==> src/rtl/dram_pkg.sv <==
// Shared definitions for the DRAM bank scheduler: command encoding, FSM states
// and default timing.
package dram_pkg;

  localparam logic [1:0] CMD_NOP = 2'b00;
  localparam logic [1:0] CMD_ACT = 2'b01;
  localparam logic [1:0] CMD_RW  = 2'b10;
  localparam logic [1:0] CMD_PRE = 2'b11;

  localparam int DEF_T_RP  = 2;
  localparam int DEF_T_RCD = 2;
  localparam int CNT_W     = 8;

  typedef enum logic [2:0] {
    ST_IDLE     = 3'd0,
    ST_PRE      = 3'd1,
    ST_WAIT_RP  = 3'd2,
    ST_ACT      = 3'd3,
    ST_WAIT_RCD = 3'd4,
    ST_RW       = 3'd5
  } state_t;

  // Command driven on the bus while the FSM sits in a given state.
  function automatic logic [1:0] state_cmd(input state_t st);
    logic [1:0] c;
    case (st)
      ST_PRE:  c = CMD_PRE;
      ST_ACT:  c = CMD_ACT;
      ST_RW:   c = CMD_RW;
      default: c = CMD_NOP;
    endcase
    return c;
  endfunction

endpackage

==> src/rtl/dram_rr_arbiter.sv <==
// Combinational round-robin arbiter: first requester at or after ptr wins,
// wrapping from the last index back to 0.
module dram_rr_arbiter #(
  parameter  int NUM_OF_REQ = 8,
  localparam int IW         = $clog2(NUM_OF_REQ)
) (
  input  logic [NUM_OF_REQ-1:0] req,
  input  logic [IW-1:0]         ptr,
  output logic [NUM_OF_REQ-1:0] grant,
  output logic [IW-1:0]         grant_idx,
  output logic                  any
);

  logic [IW-1:0] cand_s;

  // Scan from ptr upward; the first pending requester is latched as winner.
  always_comb begin
    grant     = '0;
    grant_idx = '0;
    any       = 1'b0;
    cand_s    = '0;
    for (int i = 0; i < NUM_OF_REQ; i++) begin
      cand_s = IW'((int'(ptr) + i) % NUM_OF_REQ);
      if (!any && req[cand_s]) begin
        any           = 1'b1;
        grant_idx     = cand_s;
        grant[cand_s] = 1'b1;
      end else begin
        any = any;
      end
    end
  end

endmodule

==> src/rtl/dram_bank_scheduler.sv <==
// Single-outstanding DRAM request scheduler: round-robin pick, open-row
// tracking per bank and PRE/ACT/RW sequencing with tRP/tRCD spacing.
module dram_bank_scheduler
  import dram_pkg::*;
#(
  parameter  int NUM_OF_REQ   = 8,
  parameter  int NUM_OF_BANKS = 8,
  parameter  int NUM_OF_ROWS  = 128,
  parameter  int NUM_OF_COLS  = 8,
  parameter  int T_RP         = DEF_T_RP,
  parameter  int T_RCD        = DEF_T_RCD,
  localparam int BW           = $clog2(NUM_OF_BANKS),
  localparam int RW_          = $clog2(NUM_OF_ROWS),
  localparam int CW           = $clog2(NUM_OF_COLS),
  localparam int IW           = $clog2(NUM_OF_REQ)
) (
  input  logic                     clk,
  input  logic                     rst_b,
  input  logic [NUM_OF_REQ-1:0]    req_valid,
  input  logic [NUM_OF_REQ-1:0]    req_we,
  input  logic [NUM_OF_REQ*BW-1:0] req_bank,
  input  logic [NUM_OF_REQ*RW_-1:0] req_row,
  input  logic [NUM_OF_REQ*CW-1:0] req_col,
  output logic [NUM_OF_REQ-1:0]    req_ready,
  output logic [1:0]               cmd,
  output logic                     cmd_we,
  output logic [BW-1:0]            cmd_bank,
  output logic [RW_-1:0]           cmd_row,
  output logic [CW-1:0]            cmd_col,
  output logic [IW-1:0]            grant_id,
  output logic                     busy
);

  state_t               state_r, state_nxt_s;
  logic [IW-1:0]        rr_ptr_r, win_idx_s, cur_id_s;
  logic [NUM_OF_REQ-1:0] win_oh_s;
  logic                 win_any_s;
  logic [BW-1:0]        bank_r, win_bank_s, cur_bank_s;
  logic [RW_-1:0]       row_r, win_row_s, cur_row_s;
  logic [CW-1:0]        col_r, win_col_s, cur_col_s;
  logic                 we_r, win_we_s, cur_we_s;
  logic [CNT_W-1:0]     cnt_r;
  logic [NUM_OF_BANKS-1:0] open_vld_r;
  logic [RW_-1:0]       open_row_r [NUM_OF_BANKS];

  dram_rr_arbiter #(.NUM_OF_REQ(NUM_OF_REQ)) u_arb (
    .req       (req_valid),
    .ptr       (rr_ptr_r),
    .grant     (win_oh_s),
    .grant_idx (win_idx_s),
    .any       (win_any_s)
  );

  assign win_bank_s = req_bank[int'(win_idx_s)*BW +: BW];
  assign win_row_s  = req_row[int'(win_idx_s)*RW_ +: RW_];
  assign win_col_s  = req_col[int'(win_idx_s)*CW +: CW];
  assign win_we_s   = req_we[win_idx_s];

  // In IDLE the request being decided comes straight from the arbiter.
  assign cur_bank_s = (state_r == ST_IDLE) ? win_bank_s : bank_r;
  assign cur_row_s  = (state_r == ST_IDLE) ? win_row_s  : row_r;
  assign cur_col_s  = (state_r == ST_IDLE) ? win_col_s  : col_r;
  assign cur_we_s   = (state_r == ST_IDLE) ? win_we_s   : we_r;
  assign cur_id_s   = (state_r == ST_IDLE) ? win_idx_s  : grant_id;

  // Next-state decision, including the hit/closed/conflict lookup.
  always_comb begin
    state_nxt_s = state_r;
    case (state_r)
      ST_IDLE: begin
        if (!win_any_s) begin
          state_nxt_s = ST_IDLE;
        end else if (!open_vld_r[win_bank_s]) begin
          state_nxt_s = ST_ACT;
        end else if (open_row_r[win_bank_s] == win_row_s) begin
          state_nxt_s = ST_RW;
        end else begin
          state_nxt_s = ST_PRE;
        end
      end
      ST_PRE:      state_nxt_s = (T_RP > 1) ? ST_WAIT_RP : ST_ACT;
      ST_WAIT_RP:  state_nxt_s = (cnt_r == {CNT_W{1'b0}}) ? ST_ACT : ST_WAIT_RP;
      ST_ACT:      state_nxt_s = (T_RCD > 1) ? ST_WAIT_RCD : ST_RW;
      ST_WAIT_RCD: state_nxt_s = (cnt_r == {CNT_W{1'b0}}) ? ST_RW : ST_WAIT_RCD;
      ST_RW:       state_nxt_s = ST_IDLE;
      default:     state_nxt_s = ST_IDLE;
    endcase
  end

  // FSM state register.
  always_ff @(posedge clk or negedge rst_b) begin
    if (!rst_b) begin
      state_r <= ST_IDLE;
    end else begin
      state_r <= state_nxt_s;
    end
  end

  // Grant bookkeeping, latched request fields and the tRP/tRCD counter.
  always_ff @(posedge clk or negedge rst_b) begin
    if (!rst_b) begin
      rr_ptr_r <= '0;
      bank_r   <= '0;
      row_r    <= '0;
      col_r    <= '0;
      we_r     <= 1'b0;
      grant_id <= '0;
      cnt_r    <= '0;
    end else begin
      if (state_r == ST_IDLE && win_any_s) begin
        bank_r   <= win_bank_s;
        row_r    <= win_row_s;
        col_r    <= win_col_s;
        we_r     <= win_we_s;
        grant_id <= win_idx_s;
        rr_ptr_r <= (win_idx_s == IW'(NUM_OF_REQ-1)) ? {IW{1'b0}} : win_idx_s + 1'b1;
      end
      // The loaded value is only consumed when the matching wait state exists.
      if (state_r == ST_PRE) begin
        cnt_r <= CNT_W'(T_RP - 2);
      end else if (state_r == ST_ACT) begin
        cnt_r <= CNT_W'(T_RCD - 2);
      end else if (cnt_r != {CNT_W{1'b0}}) begin
        cnt_r <= cnt_r - 1'b1;
      end
    end
  end

  // Open-row table: closed on PRE, opened with the new row on ACT.
  always_ff @(posedge clk or negedge rst_b) begin
    if (!rst_b) begin
      open_vld_r <= '0;
      for (int b = 0; b < NUM_OF_BANKS; b++) begin
        open_row_r[b] <= '0;
      end
    end else begin
      if (state_nxt_s == ST_PRE) begin
        open_vld_r[cur_bank_s] <= 1'b0;
      end
      if (state_nxt_s == ST_ACT) begin
        open_vld_r[cur_bank_s] <= 1'b1;
        open_row_r[cur_bank_s] <= cur_row_s;
      end
    end
  end

  // Registered command bus; fields hold unless their command is issued.
  always_ff @(posedge clk or negedge rst_b) begin
    if (!rst_b) begin
      cmd       <= CMD_NOP;
      cmd_we    <= 1'b0;
      cmd_bank  <= '0;
      cmd_row   <= '0;
      cmd_col   <= '0;
      req_ready <= '0;
      busy      <= 1'b0;
    end else begin
      cmd       <= state_cmd(state_nxt_s);
      busy      <= (state_nxt_s != ST_IDLE);
      req_ready <= (state_nxt_s == ST_RW) ? (NUM_OF_REQ'(1'b1) << cur_id_s) : {NUM_OF_REQ{1'b0}};
      if (state_cmd(state_nxt_s) != CMD_NOP) begin
        cmd_bank <= cur_bank_s;
      end
      if (state_nxt_s == ST_ACT) begin
        cmd_row <= cur_row_s;
      end
      if (state_nxt_s == ST_RW) begin
        cmd_col <= cur_col_s;
        cmd_we  <= cur_we_s;
      end
    end
  end

endmodule

==> config.mk <==
export PLATFORM = asap7
export DESIGN_NAME = dram_bank_scheduler
export DESIGN_NICKNAME = d
export VERILOG_FILES = /design/src/rtl/dram_pkg.sv /design/src/rtl/dram_rr_arbiter.sv /design/src/rtl/dram_bank_scheduler.sv
export SDC_FILE = /design/constraint.sdc
export NUM_CORES = 1
export LEC_CHECK = 0
export ABC_AREA = 1
export BUFFER_PORTS_ARGS = -buffer_cell BUFx2_ASAP7_75t_R
export CAP_MARGIN = 10
export CORE_ASPECT_RATIO = 1.75
export CORE_MARGIN = 1.2
export CORE_UTILIZATION = 45
export CORNER = TC
export CTS_BUF_LIST = BUFx16f_ASAP7_75t_R
export CTS_CLUSTER_SIZE = 25
export DETAILED_ROUTE_END_ITERATION = 7
export HOLD_SLACK_MARGIN = 3.0
export PLACE_DENSITY = 0.62
export RECOVER_POWER = 25
export SKIP_LAST_GASP = 1
export SLEW_MARGIN = 20
export SYNTH_ARGS = -nofsm -noshare
export SYNTH_HDL_FRONTEND = slang
export SYNTH_SLANG_ARGS = --single-unit
==> constraint.sdc <==
# times in ps, capacitances in fF
create_clock -name clk -period 1360 [get_ports clk]
set_clock_uncertainty 20 [all_clocks]
set_input_delay 272 -clock clk [delete_from_list [all_inputs] [get_ports clk]]
set_output_delay 272 -clock clk [all_outputs]
set_load 10 [all_outputs]
# Yosys cells after proc, flatten, opt, wreduce, memory -nomap -nowiden
# Index checks and enable logic that the tools add are counted.
[classes]
eq_ne = 9
n_bitwise = 5
n_mul = 2
n_addsub = 9
muxes = 63
order_cmp = 15
reduce_logical = 23
shift = 4
[op_table]
columns = ["cell", "n"]
rows = [
  ["bitwise mux 56 bit", 1],
  ["indexed part select 56 x 7 -> 7 bit", 1],
  ["2-to-1 mux 8 bit", 6],
  ["2-to-1 mux 3 bit", 15],
  ["< comparator 3 x 4 -> 1 bit (second input constant)", 11],
  ["indexed part select 24 x 32 -> 3 bit", 1],
  ["binary-select mux 1 bit (select 3 bit)", 10],
  ["2-to-1 mux 7 bit", 4],
  ["indexed part select 24 x 6 -> 3 bit", 1],
  ["2-to-1 mux 1 bit", 22],
  ["binary-select mux 7 bit (select 3 bit)", 1],
  ["demux 7 bit (select 3 bit)", 1],
  ["case mux 3 bit (5 select lines)", 1],
  ["adder 3 bit (second input constant)", 4],
  ["logical AND 1 bit", 10],
  ["== test 3 x 2 -> 1 bit (second input constant)", 3],
  ["== test 3 bit (second input constant)", 3],
  ["AND 8 bit", 1],
  ["greater-or-equal comparator 4 bit (second input constant)", 2],
  ["zero test 8 bit", 1],
  ["inverter 3 -> 4 bit", 2],
  ["inverter 8 bit", 1],
  ["bitwise OR 8 bit", 1],
  ["nonzero test 8 bit", 1],
  ["other kinds (16)", 26],
]
[totals]
input_bits = 122
output_inout_bits = 28
elab_cells = 154
ff_bits = 120

# Depth between registers and ports, before layout
# Gate-level depths: netlist of run 1.
[depth]
word_depth = 39
mapped_depth = 32
depth_no_buf = 29

# By module
# A second synthesis of run 1 with hierarchy kept.
[unflattened]
hier_cells = 1262
hier_area_um2 = 155.525
[by_module_without_submodules]
columns = ["module", "n_inst", "area_each_um2", "seq_area_each_um2", "cells_per_inst"]
rows = [
  ["dram_bank_scheduler", 1, 128.042, 45.490, 999],
  ["dram_rr_arbiter", 1, 27.483, 0.000, 263],
]

# Worst setup path before layout of run 1
# No wires, ideal clock.
[synth_timing]
path_type = "input port to flip-flop"
start = "input port req_valid[4]"
end = "register cmd_col[2]"
setup_time_ps = 23.7
t_arrival_ps = 857.0
cell_stages = 25
path_slack_ps = 459.3
n_path_buf = 2
required_time_ps = 1316.3
cell_sequence = "NAND2x1 AOI21x1 AO21x1 OAI21x1 INVx1 NOR3x2 AND3x1 NOR2x2 NAND3x2 OAI21x1 AOI21x1 NOR2x2 BUFx6f NAND2x1 AOI21x1 OAI21x1 NAND3x1 NAND2x1 NOR2x1 NAND2x1 OAI21x1 NAND2x2 BUFx6f NAND2x2 NAND2x2"
[synth_between]
elab_chain_cells = 36
word_cells_on_any_way = 64
classes_between = "2 x mul; 2 x eq/ne; 3 x shift; 42 x mux; 1 x bitwise; 14 x reduce/logical"
[synth_lines]
columns = ["element", "line_no", "source"]
rows = [
  ["start, declared", "dram_bank_scheduler.sv:19", "input logic [NUM_OF_REQ-1:0] req_valid,"],
  ["binary-select mux 1 bit (select 3 bit)", "dram_rr_arbiter.sv:24", "if (!any && req[cand_s]) begin"],
  ["2-to-1 mux 1 bit (implied by the code)", "dram_rr_arbiter.sv:24", ""],
  ["2-to-1 mux 1 bit", "dram_rr_arbiter.sv:24", ""],
  ["zero test 1 bit", "dram_rr_arbiter.sv:24", ""],
  ["logical AND 1 bit", "dram_rr_arbiter.sv:24", ""],
  ["2-to-1 mux 1 bit", "dram_rr_arbiter.sv:24", ""],
  ["zero test 1 bit", "dram_rr_arbiter.sv:24", ""],
  ["logical AND 1 bit", "dram_rr_arbiter.sv:24", ""],
  ["[... 19 more ...]", "n/a", ""],
  ["binary-select mux 7 bit (select 3 bit)", "dram_bank_scheduler.sv:75", "end else if (open_row_r[win_bank_s] == win_row_s) begin"],
  ["2-to-1 mux 7 bit (implied by the code) (2 in a row)", "dram_bank_scheduler.sv:75", ""],
  ["== test 7 bit", "dram_bank_scheduler.sv:75", ""],
  ["2-to-1 mux 3 bit", "dram_bank_scheduler.sv:75", ""],
  ["2-to-1 mux 3 bit", "dram_bank_scheduler.sv:73", "end else if (!open_vld_r[win_bank_s]) begin"],
  ["2-to-1 mux 3 bit", "dram_bank_scheduler.sv:71", "if (!win_any_s) begin"],
  ["case mux 3 bit (5 select lines)", "dram_bank_scheduler.sv:69", "case (state_r)"],
  ["== test 3 bit", "dram_bank_scheduler.sv:167", "if (state_nxt_s == ST_RW) begin"],
  ["end signal, assigned", "dram_bank_scheduler.sv:168", "cmd_col <= cur_col_s;"],
  ["end, declared", "dram_bank_scheduler.sv:29", "output logic [CW-1:0] cmd_col,"],
]
# Several ways; a longest one is shown, not always the timed one. The select of a mux whose other input is x is not followed.
# A chain may end at the register's enable or synchronous reset.

# Final worst setup path of run 1
[layout_timing]
start = "input port req_valid[4]"
end = "register open_row_r[34] (netlist name)"
[layout_between]
elab_chain_cells = 36
word_cells_on_any_way = 71
classes_between = "2 x mul; 2 x order compare; 2 x eq/ne; 2 x shift; 46 x mux; 2 x bitwise; 15 x reduce/logical"
[layout_lines]
columns = ["element", "line_no", "source"]
rows = [
  ["binary-select mux 1 bit (select 3 bit)", "dram_rr_arbiter.sv:24", ""],
  ["2-to-1 mux 1 bit (implied by the code)", "dram_rr_arbiter.sv:24", ""],
  ["2-to-1 mux 1 bit", "dram_rr_arbiter.sv:24", ""],
  ["zero test 1 bit", "dram_rr_arbiter.sv:24", ""],
  ["logical AND 1 bit", "dram_rr_arbiter.sv:24", ""],
  ["2-to-1 mux 1 bit", "dram_rr_arbiter.sv:24", ""],
  ["zero test 1 bit", "dram_rr_arbiter.sv:24", ""],
  ["logical AND 1 bit", "dram_rr_arbiter.sv:24", ""],
  ["[... 19 more ...]", "n/a", ""],
  ["binary-select mux 7 bit (select 3 bit)", "dram_bank_scheduler.sv:75", ""],
  ["2-to-1 mux 7 bit (implied by the code) (2 in a row)", "dram_bank_scheduler.sv:75", ""],
  ["== test 7 bit", "dram_bank_scheduler.sv:75", ""],
  ["2-to-1 mux 3 bit", "dram_bank_scheduler.sv:75", ""],
  ["2-to-1 mux 3 bit", "dram_bank_scheduler.sv:73", ""],
  ["2-to-1 mux 3 bit", "dram_bank_scheduler.sv:71", ""],
  ["case mux 3 bit (5 select lines)", "dram_bank_scheduler.sv:69", ""],
  ["== test 3 x 2 -> 1 bit", "dram_bank_scheduler.sv:140", "if (state_nxt_s == ST_ACT) begin"],
  ["end signal, assigned by index", "dram_bank_scheduler.sv:142", "open_row_r[cur_bank_s] <= cur_row_s;"],
  ["end, declared", "dram_bank_scheduler.sv:44", "logic [RW_-1:0] open_row_r [NUM_OF_BANKS];"],
]
# Several ways; a longest one is shown, not always the timed one. The select of a mux whose other input is x is not followed.

==> impl_metrics.csv, run 1 <==
group,metric,value,unit
sta,layout_min_cycle_time,1104,ps
synth,synthFlopType,"DFFASRHQNx1",
worst_hold_path,holdCritPathClass,"reg -> reg",
die,die_h,26.0,µm
setup_path,end_kind,"register",
final_layout,syn_to_final_growth,16.5,%
final_layout,multi_input_area,84.3,µm²
global_routing,grt_pass1_vias,9925,
clocking,cts_hold_buf,0,
clocking,post_cts_resized,0,
clocking,cts_buffers,17,
sta,setup_viol,0,
final_layout,diodes,0,
clocking,clk_pin_slew,12,ps
synth,synth-async-reset-ratio,100,%
synth,syn_avg_cell_area,0.130,µm²
drt,drtPass1Iterations,4,
drt,vias,10700,
sta,setup_tns,0,ps
die,start_util,45.9,%
sta,slew_viol_final,0,
run_status,status,"completed",
placed_design,gp_congestion,0.607,
sta,hold_viol,0,
synth,yosysSeqAreaShare,31.7,%
sta,relSlewSlack,21.7,%
final_layout,num-nets-final,1456,
placed_design,hpwlAfterDp,2880,µm
sta,worst_slew_pin_slew,250,ps
die,pin_count,150,
final_layout,final_core_util,53.5,%
synth,yosys-top-cells-count,"INVx1 (128), OAI21x1 (128), AO21x1 (121)",
setup_path,required,1379,ps
die,die_area,414,µm²
synth,ys_warn_count,1,
sta,fin_crit_sh,81.2,%
sta,timing.fmax,906,MHz
final_layout,ff_latch_area,45.5,µm²
drt,ant_nets,0,
final_layout,drive_gt1_share,25.1,%
global_routing,overflow,0,
synth,synth_area_leaders,"DFFASRHQNx1 (32%), OAI21x1 (10%), AOI21x1 (7.6%)",
clocking,post-cts-setup-buffers,0,
synth,synth_area,143,µm²
synth,synth_seq_cells,120,
clocking,cts_max_path_buffers,2,
global_routing,grt_pass1_wl,5550,µm
drt,vias_per_cell,7.06,
synth,synth_cell_type_count,39,
clocking,root_buffer,"BUFx16f",
clocking,cts_tree,"built",
synth,synthCells,1105,
drt,drc,0,
placed_design,place.port_buffers,149,
clocking,h-tree-depth,4,
setup_path,worst-setup-path-type,"in -> reg",
drt,drt_iter0_drc,261,
drt,drt_wl_total,3680,µm
global_routing,grt_max_degree,74,
setup_path,crit_path_start_kind,"primary input",
run,cap_violations,0,
die,std_cell_rows,86,
die,die_w,15.9,µm
final_layout,n_fill_cell,1736,
synth,post-synth-top-area-fraction,31.7,%
die,fp.coreArea,312,µm²
setup_path,crit_fanout,38,
clocking,clkLatencyLatePin,73,ps
drt,wl_per_cell,2.42,µm
global_routing,grtUsageTotal,10.9,%
sta,rsz0062_at_grt,"false",
synth,yosys.area.top_type,"DFFASRHQNx1",
setup_path,critical_path_arrival,1123,ps
clocking,clock_sinks,120,
worst max-delay path: stages:
cell and delay (ps):
BUFx2 20, NAND2x1 19, AOI21x1 22, AO21x1 33, OAI21x1 28, INVx1 31
NOR3x2 32, NAND3x2 17, INVx2 14, NAND2x1 15, NAND3x2 56, INVx2 60
AOI21x1 76, NOR2x2 66, NAND2x1 30, AOI21x1 15, OAI21x1 23, AND3x1 38
NOR2x2 23, NOR2x1 14, BUFx3 50, AND2x2 35, INVx1 54, NOR2x1 25
AO21x1 22
layer usage:
layer	wire [µm]	track usage [%]
M2	1230	22.3
M3	2000	24.8
M4	358	2.76
M5	92	2.76
M6	0	0
M7	0	0
layout make-up:
class	count	share of cell area [%]
Clock buffer	17	3.26
Clock inverter	15	1.49
Inverter	148	4.10
Multi-Input combinational cell	766	50.4
Sequential cell	120	27.2
Tap cell	172	3.00
Tie cell	120	3.14
Timing Repair Buffer	161	7.36
worst paths after layout:
path / start / end / slack [ps] / depth (start not counted)
max: req_valid[4] / open_row_r[34] / 256 / 25
min: open_vld_r[1] / open_vld_r[1] / 37 / 1
max reg2reg: rr_ptr_r[1] / open_row_r[34] / 306 / 25
min reg2reg: open_vld_r[1] / open_vld_r[1] / 37 / 1
max in group asynchronous: rst_b / open_row_r[27] / 882 / 4
min in group asynchronous: rst_b / cmd_col[1] / 211 / 1
cell families (layout without fill, tap and decap cells):
kind of cell              count (synthesis)  count (layout)  share of synthesized area [%]
AOI/OAI and AO/OA                       424             424                           32.6
and+or+nand+nor                         334             334                           25.3
buffers and inverters                   218             341                           9.47
DFF                                     120             120                           31.7
other                                     1             120                         0.0305
xor gates and xnor gates                  8               8                          0.905
stage by stage:
step	std cells	setup WS [ps]	area (µm²)	hold WS [ps]
after floorplan	1224	459	149	34.9
after global placement	1485	228	159	36.6
after detailed placement	1485	214	159	37.7
after CTS	1517	270	167	37.4
after global routing	1519	219	167	38.7
final	1519	256	167	37.0
layout by cell type, fill, tap and decap left out, types with 2 or more instances in the layout:
cell type,instances
NOR3x2,2
NOR2x1,120
INVx8,2
INVx3,4
NOR3x1,25
OA211x2,6
AND3x1,28
NAND3x2,6
AOI22x1,3
OA21x2,42
AOI221x1,7
AO221x1,16
BUFx16f,18
OAI21x1,128
INVx4,2
NAND2x1,57
AND2x2,37
OAI22x1,7
INVx2,17
AOI21x1,93
XOR2x2,6
INVx5,3
BUFx2,150
NAND2x2,17
TIEHIx1,120
INVx6,3
CKINVDCx5p33,2
DFFASRHQNx1,120
OR3x1,3
BUFx3,9
NOR2x2,6
CKINVDCx6p67,2
INVx1,128
AO21x1,121
NAND3x1,30
flip-flops by register name, indices dropped and copies added, names as in the netlist, 7 cells and up:
register / flops
open_row_r: 56
cnt_r: 8
open_vld_r: 8
req_ready: 8
cmd_row: 7
row_r: 7
Power of run 1 is left out: the tool's default activity adds up to more than one toggle a clock period on the data nets, which glitch-free logic cannot reach.
==> inputs of run 2 (changes only) <==
Clock period 1360 ps to 1105 ps, I/O delays scaled along.
==> run 2 against run 1 <==
  * Worst hold slack lost 0.55 ps
  * Global-route usage shrank 0.44 points
  * Design area grew 0.70%
  * Clock-buffer cell count is the same
  * Via count shrank 0.46%
  * Worst setup slack lost 140 ps
==> impl_metrics.csv, run 2 (synthesis gave the netlist of run 1 again) <==
group,metric,value,unit
run_status,status,"completed",
setup_path,crit_path_start_kind,"register",
final_layout,largest_reg_flops,56,
setup_path,r2r_end,"cmd_col[1]",
setup_path,rr_startpoint,"rr_ptr_r[0]",
placed_design,hpwlAfterDp,2760,µm
final_layout,num-nets-final,1463,
sta,setup_ws,116,ps
drt,drtPass1Iterations,4,
die,std_cell_rows,86,
die,pin_count,150,
drt,drt_wl_total,3550,µm
sta,relSlewSlack,43.2,%
sta,layout_min_cycle_time,989,ps
die,die_area,414,µm²
setup_path,r2r_cells,25,
worst_hold_path,hold_depth,1,
clocking,post-cts-setup-buffers,0,
sta,worst_slew_pin_slew,182,ps
setup_path,critPathBufInv,2,
final_layout,multi_input_area,84.3,µm²
sta,rsz0062_at_grt,"false",
setup_path,slowest_delay,108,ps
clocking,clock_sinks,120,
setup_path,critical_path_arrival,1005,ps
setup_path,r2r_slack,116,ps
placed_design,gp_congestion,0.607,
global_routing,grt_pass1_vias,9839,
final_layout,final_common_cell,"BUFx2",
clocking,cts_max_path_buffers,2,
drt,vias,10700,
clocking,cts_hold_buf,0,
global_routing,grt_max_degree,66,
setup_path,cpMostUsedCell,"NAND2x1",
die,fp.coreArea,312,µm²
setup_path,end_kind,"register",
sta,timing.fmax,1010,MHz
final_layout,drive_gt1_share,25.5,%
global_routing,overflow,0,
clocking,h-tree-depth,4,
final_layout,largest-register,"open_row_r",
global_routing,grt_pass1_wl,5400,µm
drt,vias_per_cell,7.00,
worst_hold_path,min-delay-start,"open_vld_r[3]",
global_routing,grtUsageTotal,10.5,%
die,die_w,15.9,µm
sta,setup_tns,0,ps
sta,slew_viol_final,0,
placed_design,place.port_buffers,149,
drt,wl_per_cell,2.32,µm
final_layout,n_fill_cell,1754,
worst_hold_path,holdCritPathClass,"reg -> reg",
final_layout,diodes,0,
clocking,cts_buffers,17,
setup_path,required,1121,ps
clocking,clkLatencyLatePin,63,ps
drt,drt_iter0_drc,183,
clocking,cts_tree,"built",
drt,drc,0,
run,cap_violations,0,
final_layout,ff_latch_area,45.5,µm²
worst_hold_path,hold_path_end,"open_vld_r[3]",
sta,setup_viol,0,
clocking,clk_pin_slew,13,ps
die,start_util,45.9,%
setup_path,crit_family,"simple AND/OR/NAND/NOR gates",
setup_path,critPathSlowestCell,"DFFASRHQNx1",
die,die_h,26.0,µm
sta,hold_viol,0,
placed_design,pre_cts_ws,69.9,ps
final_layout,syn_to_final_growth,17.4,%
setup_path,worst-setup-path-type,"reg -> reg",
clocking,root_buffer,"BUFx16f",
sta,fin_crit_sh,89.5,%
clocking,post_cts_resized,0,
drt,ant_nets,0,
final_layout,final_cell_mix,"BUFx2 (150), INVx1 (128), OAI21x1 (128)",
setup_path,crit_fanout,17,
run 2: layout make-up:
class / instances / area share [%]
clock buffers: 17 / 3.24
multi-input cells: 766 / 50.1
tie cells: 120 / 3.12
flip-flops and latches: 120 / 27.0
inverters: 148 / 4.07
clock inverters: 15 / 1.95
well taps: 172 / 2.98
repair buffers: 168 / 7.54
run 2: stage by stage:
stage	util [%]	hold slack (ps)	std cells	cell area (µm²)
after floorplan	-	34.9	1224	149
after global placement	51.1	36.7	1493	160
after detailed placement	51.1	37.0	1493	160
after CTS	53.9	36.8	1525	168
after global routing	53.9	37.9	1526	168
final	53.9	36.4	1526	168
run 2: worst max-delay path by stage:
stage / start / endpoint / cells past startpoint
6_report: rr_ptr_r[0] / cmd_col[1] / 25
2_1_floorplan: req_valid[4] / cmd_col[2] / 25
3_5_place_dp: req_valid[1] / cmd_col[1] / 25
4_1_cts: rr_ptr_r[0] / cmd_col[1] / 25
3_3_place_gp: req_valid[4] / cmd_col[0] / 24
5_1_grt: rr_ptr_r[0] / cmd_col[1] / 25
run 2: layer usage:
metal	up-vias	GRT usage, %	wire length (µm)
M7	-	0	0
M6	0	0	0
M5	0	2.36	72
M4	58	2.52	312
M3	546	23.7	1940
M2	6039	21.8	1220
M1	4033	-	-
Power of run 2 is left out for the same reason.
==> inputs of run 3 (changes only) <==
Settings changed: PLACE_DENSITY 0.62 to 0.66.
==> run 3 against run 2 <==
  * Register-to-register slack hardly changed
  * Core utilization is 0.60 points lower
  * Clock-buffer cell count stayed put
  * Critical path depth stayed put
  * Critical endpoint is now open_row_r[11]
  * Largest cell class unchanged
==> impl_metrics.csv, run 3 (synthesis gave the netlist of run 1 again) <==
group,metric,value,unit
sta,setup_tns,0,ps
die,die_area,414,µm²
setup_path,r2r_slack,115,ps
clocking,cts_hold_buf,0,
clocking,post_cts_resized,0,
clocking,h-tree-depth,4,
setup_path,crit_path_start_kind,"register",
sta,slew_viol_final,0,
sta,rsz0062_at_grt,"false",
global_routing,grtUsageTotal,10.3,%
sta,hold_viol,0,
global_routing,grt_pass1_vias,9807,
global_routing,grt_max_degree,64,
final_layout,final_cell_mix,"BUFx2 (150), INVx1 (128), OAI21x1 (128)",
clocking,cts_max_path_buffers,2,
setup_path,end_kind,"register",
sta,timing.fmax,1010,MHz
drt,ant_nets,0,
die,pin_count,150,
placed_design,place.port_buffers,149,
global_routing,use_m4,2.67,%
final_layout,largest-register,"open_row_r",
clocking,cts_tree,"built",
global_routing,grtUsagem3,23.0,%
final_layout,n_fill_cell,1686,
drt,drtPass1Iterations,4,
final_layout,ff_latch_area,45.5,µm²
setup_path,crit_fanout,37,
run_status,status,"completed",
final_layout,syn_to_final_growth,16.1,%
final_layout,drive_gt1_share,25.3,%
sta,fin_crit_sh,89.6,%
die,die_h,26.0,µm
sta,relSlewSlack,5.02,%
run,cap_violations,0,
die,std_cell_rows,86,
sta,layout_min_cycle_time,990,ps
sta,setup_viol,0,
setup_path,critical_path_arrival,1008,ps
die,die_w,15.9,µm
global_routing,overflow,0,
clocking,clk_pin_slew,11,ps
clocking,clock_sinks,120,
final_layout,diodes,0,
global_routing,grt.busiest_layer,"M3",
drt,drt_iter0_drc,238,
setup_path,worst-setup-path-type,"reg -> reg",
final_layout,final_common_cell,"BUFx2",
drt,wl_per_cell,2.27,µm
clocking,cts_buffers,17,
drt,vias_per_cell,7.06,
clocking,root_buffer,"BUFx16f",
clocking,post-cts-setup-buffers,0,
global_routing,grt_use_m2,22.0,%
worst_hold_path,holdCritPathClass,"reg -> reg",
global_routing,grt_pass1_wl,5360,µm
final_layout,multi_input_area,84.3,µm²
final_layout,largest_reg_flops,56,
drt,drt_wl_total,3460,µm
sta,worst_slew_pin_slew,304,ps
drt,vias,10700,
clocking,clkLatencyLatePin,69,ps
die,fp.coreArea,312,µm²
placed_design,hpwlAfterDp,2720,µm
final_layout,num-nets-final,1459,
setup_path,required,1123,ps
drt,drc,0,
die,start_util,45.9,%
placed_design,gp_congestion,0.620,
[run 3: cell count changes in the layout (fill, tap and decap cells not counted), sizes merged]
cell,previous run,this run
CKINVDC,7,2
BUF,185,181
INV,156,161
[run 3: final cells by class]
cell class / instances / area share (%)
Tap cell: 172 / 3.01
Inverter: 148 / 4.12
Tie cell: 120 / 3.15
Sequential cell: 120 / 27.3
Clock buffer: 17 / 3.28
Timing Repair Buffer: 164 / 7.34
Clock inverter: 15 / 1.13
Multi-Input combinational cell: 766 / 50.6
[run 3: metal layers]
layer / up-vias / wire, µm
M5: 2 / 64
M1: 4025 / -
M6: 0 / 0
M4: 56 / 330
M7: - / 0
M2: 6085 / 1190
M3: 578 / 1880
[run 3: path summary, 6_finish.rpt]
check / from / to / depth (start not counted)
setup / recovery: rr_ptr_r[0] / open_row_r[11] / 25
hold / removal: open_vld_r[7] / open_vld_r[7] / 1
setup reg to reg: rr_ptr_r[0] / open_row_r[11] / 25
hold reg to reg: open_vld_r[7] / open_vld_r[7] / 1
max in group asynchronous: rst_b / open_row_r[39] / 2
min in group asynchronous: rst_b / cmd_we / 1
[run 3: critical path, cell delays in order (launching register included)]
cell         delay, ps
DFFASRHQNx1         90
BUFx3               54
XOR2x2              64
OAI21x1             24
AOI21x1             21
NOR2x1              32
NAND3x2             30
NOR3x2              28
NAND3x2             23
NOR3x1              50
BUFx3               45
NOR3x1              17
OAI21x1             17
AOI21x1             62
NOR2x2              72
NAND2x1             30
AOI21x1             14
OAI21x1             23
AND3x1              35
NOR2x2              21
NOR2x1              17
BUFx3               50
AND2x2              39
INVx2               25
NOR2x1              16
AO21x1              20
[run 3: metrics by stage]
| step | hold WS, ps | instance area, µm² | util (%) | worst slack (ps) | instances |
|---|---|---|---|---|---|
| after floorplan | 34.9 | 149 | - | 255 | 1224 |
| after global placement | 37.1 | 159 | 51.0 | 88.2 | 1490 |
| after detailed placement | 37.3 | 159 | 51.0 | 77.4 | 1490 |
| after CTS | 37.0 | 167 | 53.3 | 126 | 1522 |
| after global routing | 39.9 | 166 | 53.3 | 79.9 | 1522 |
| final | 37.8 | 166 | 53.3 | 115 | 1522 |
Power of run 3 is left out for the same reason.
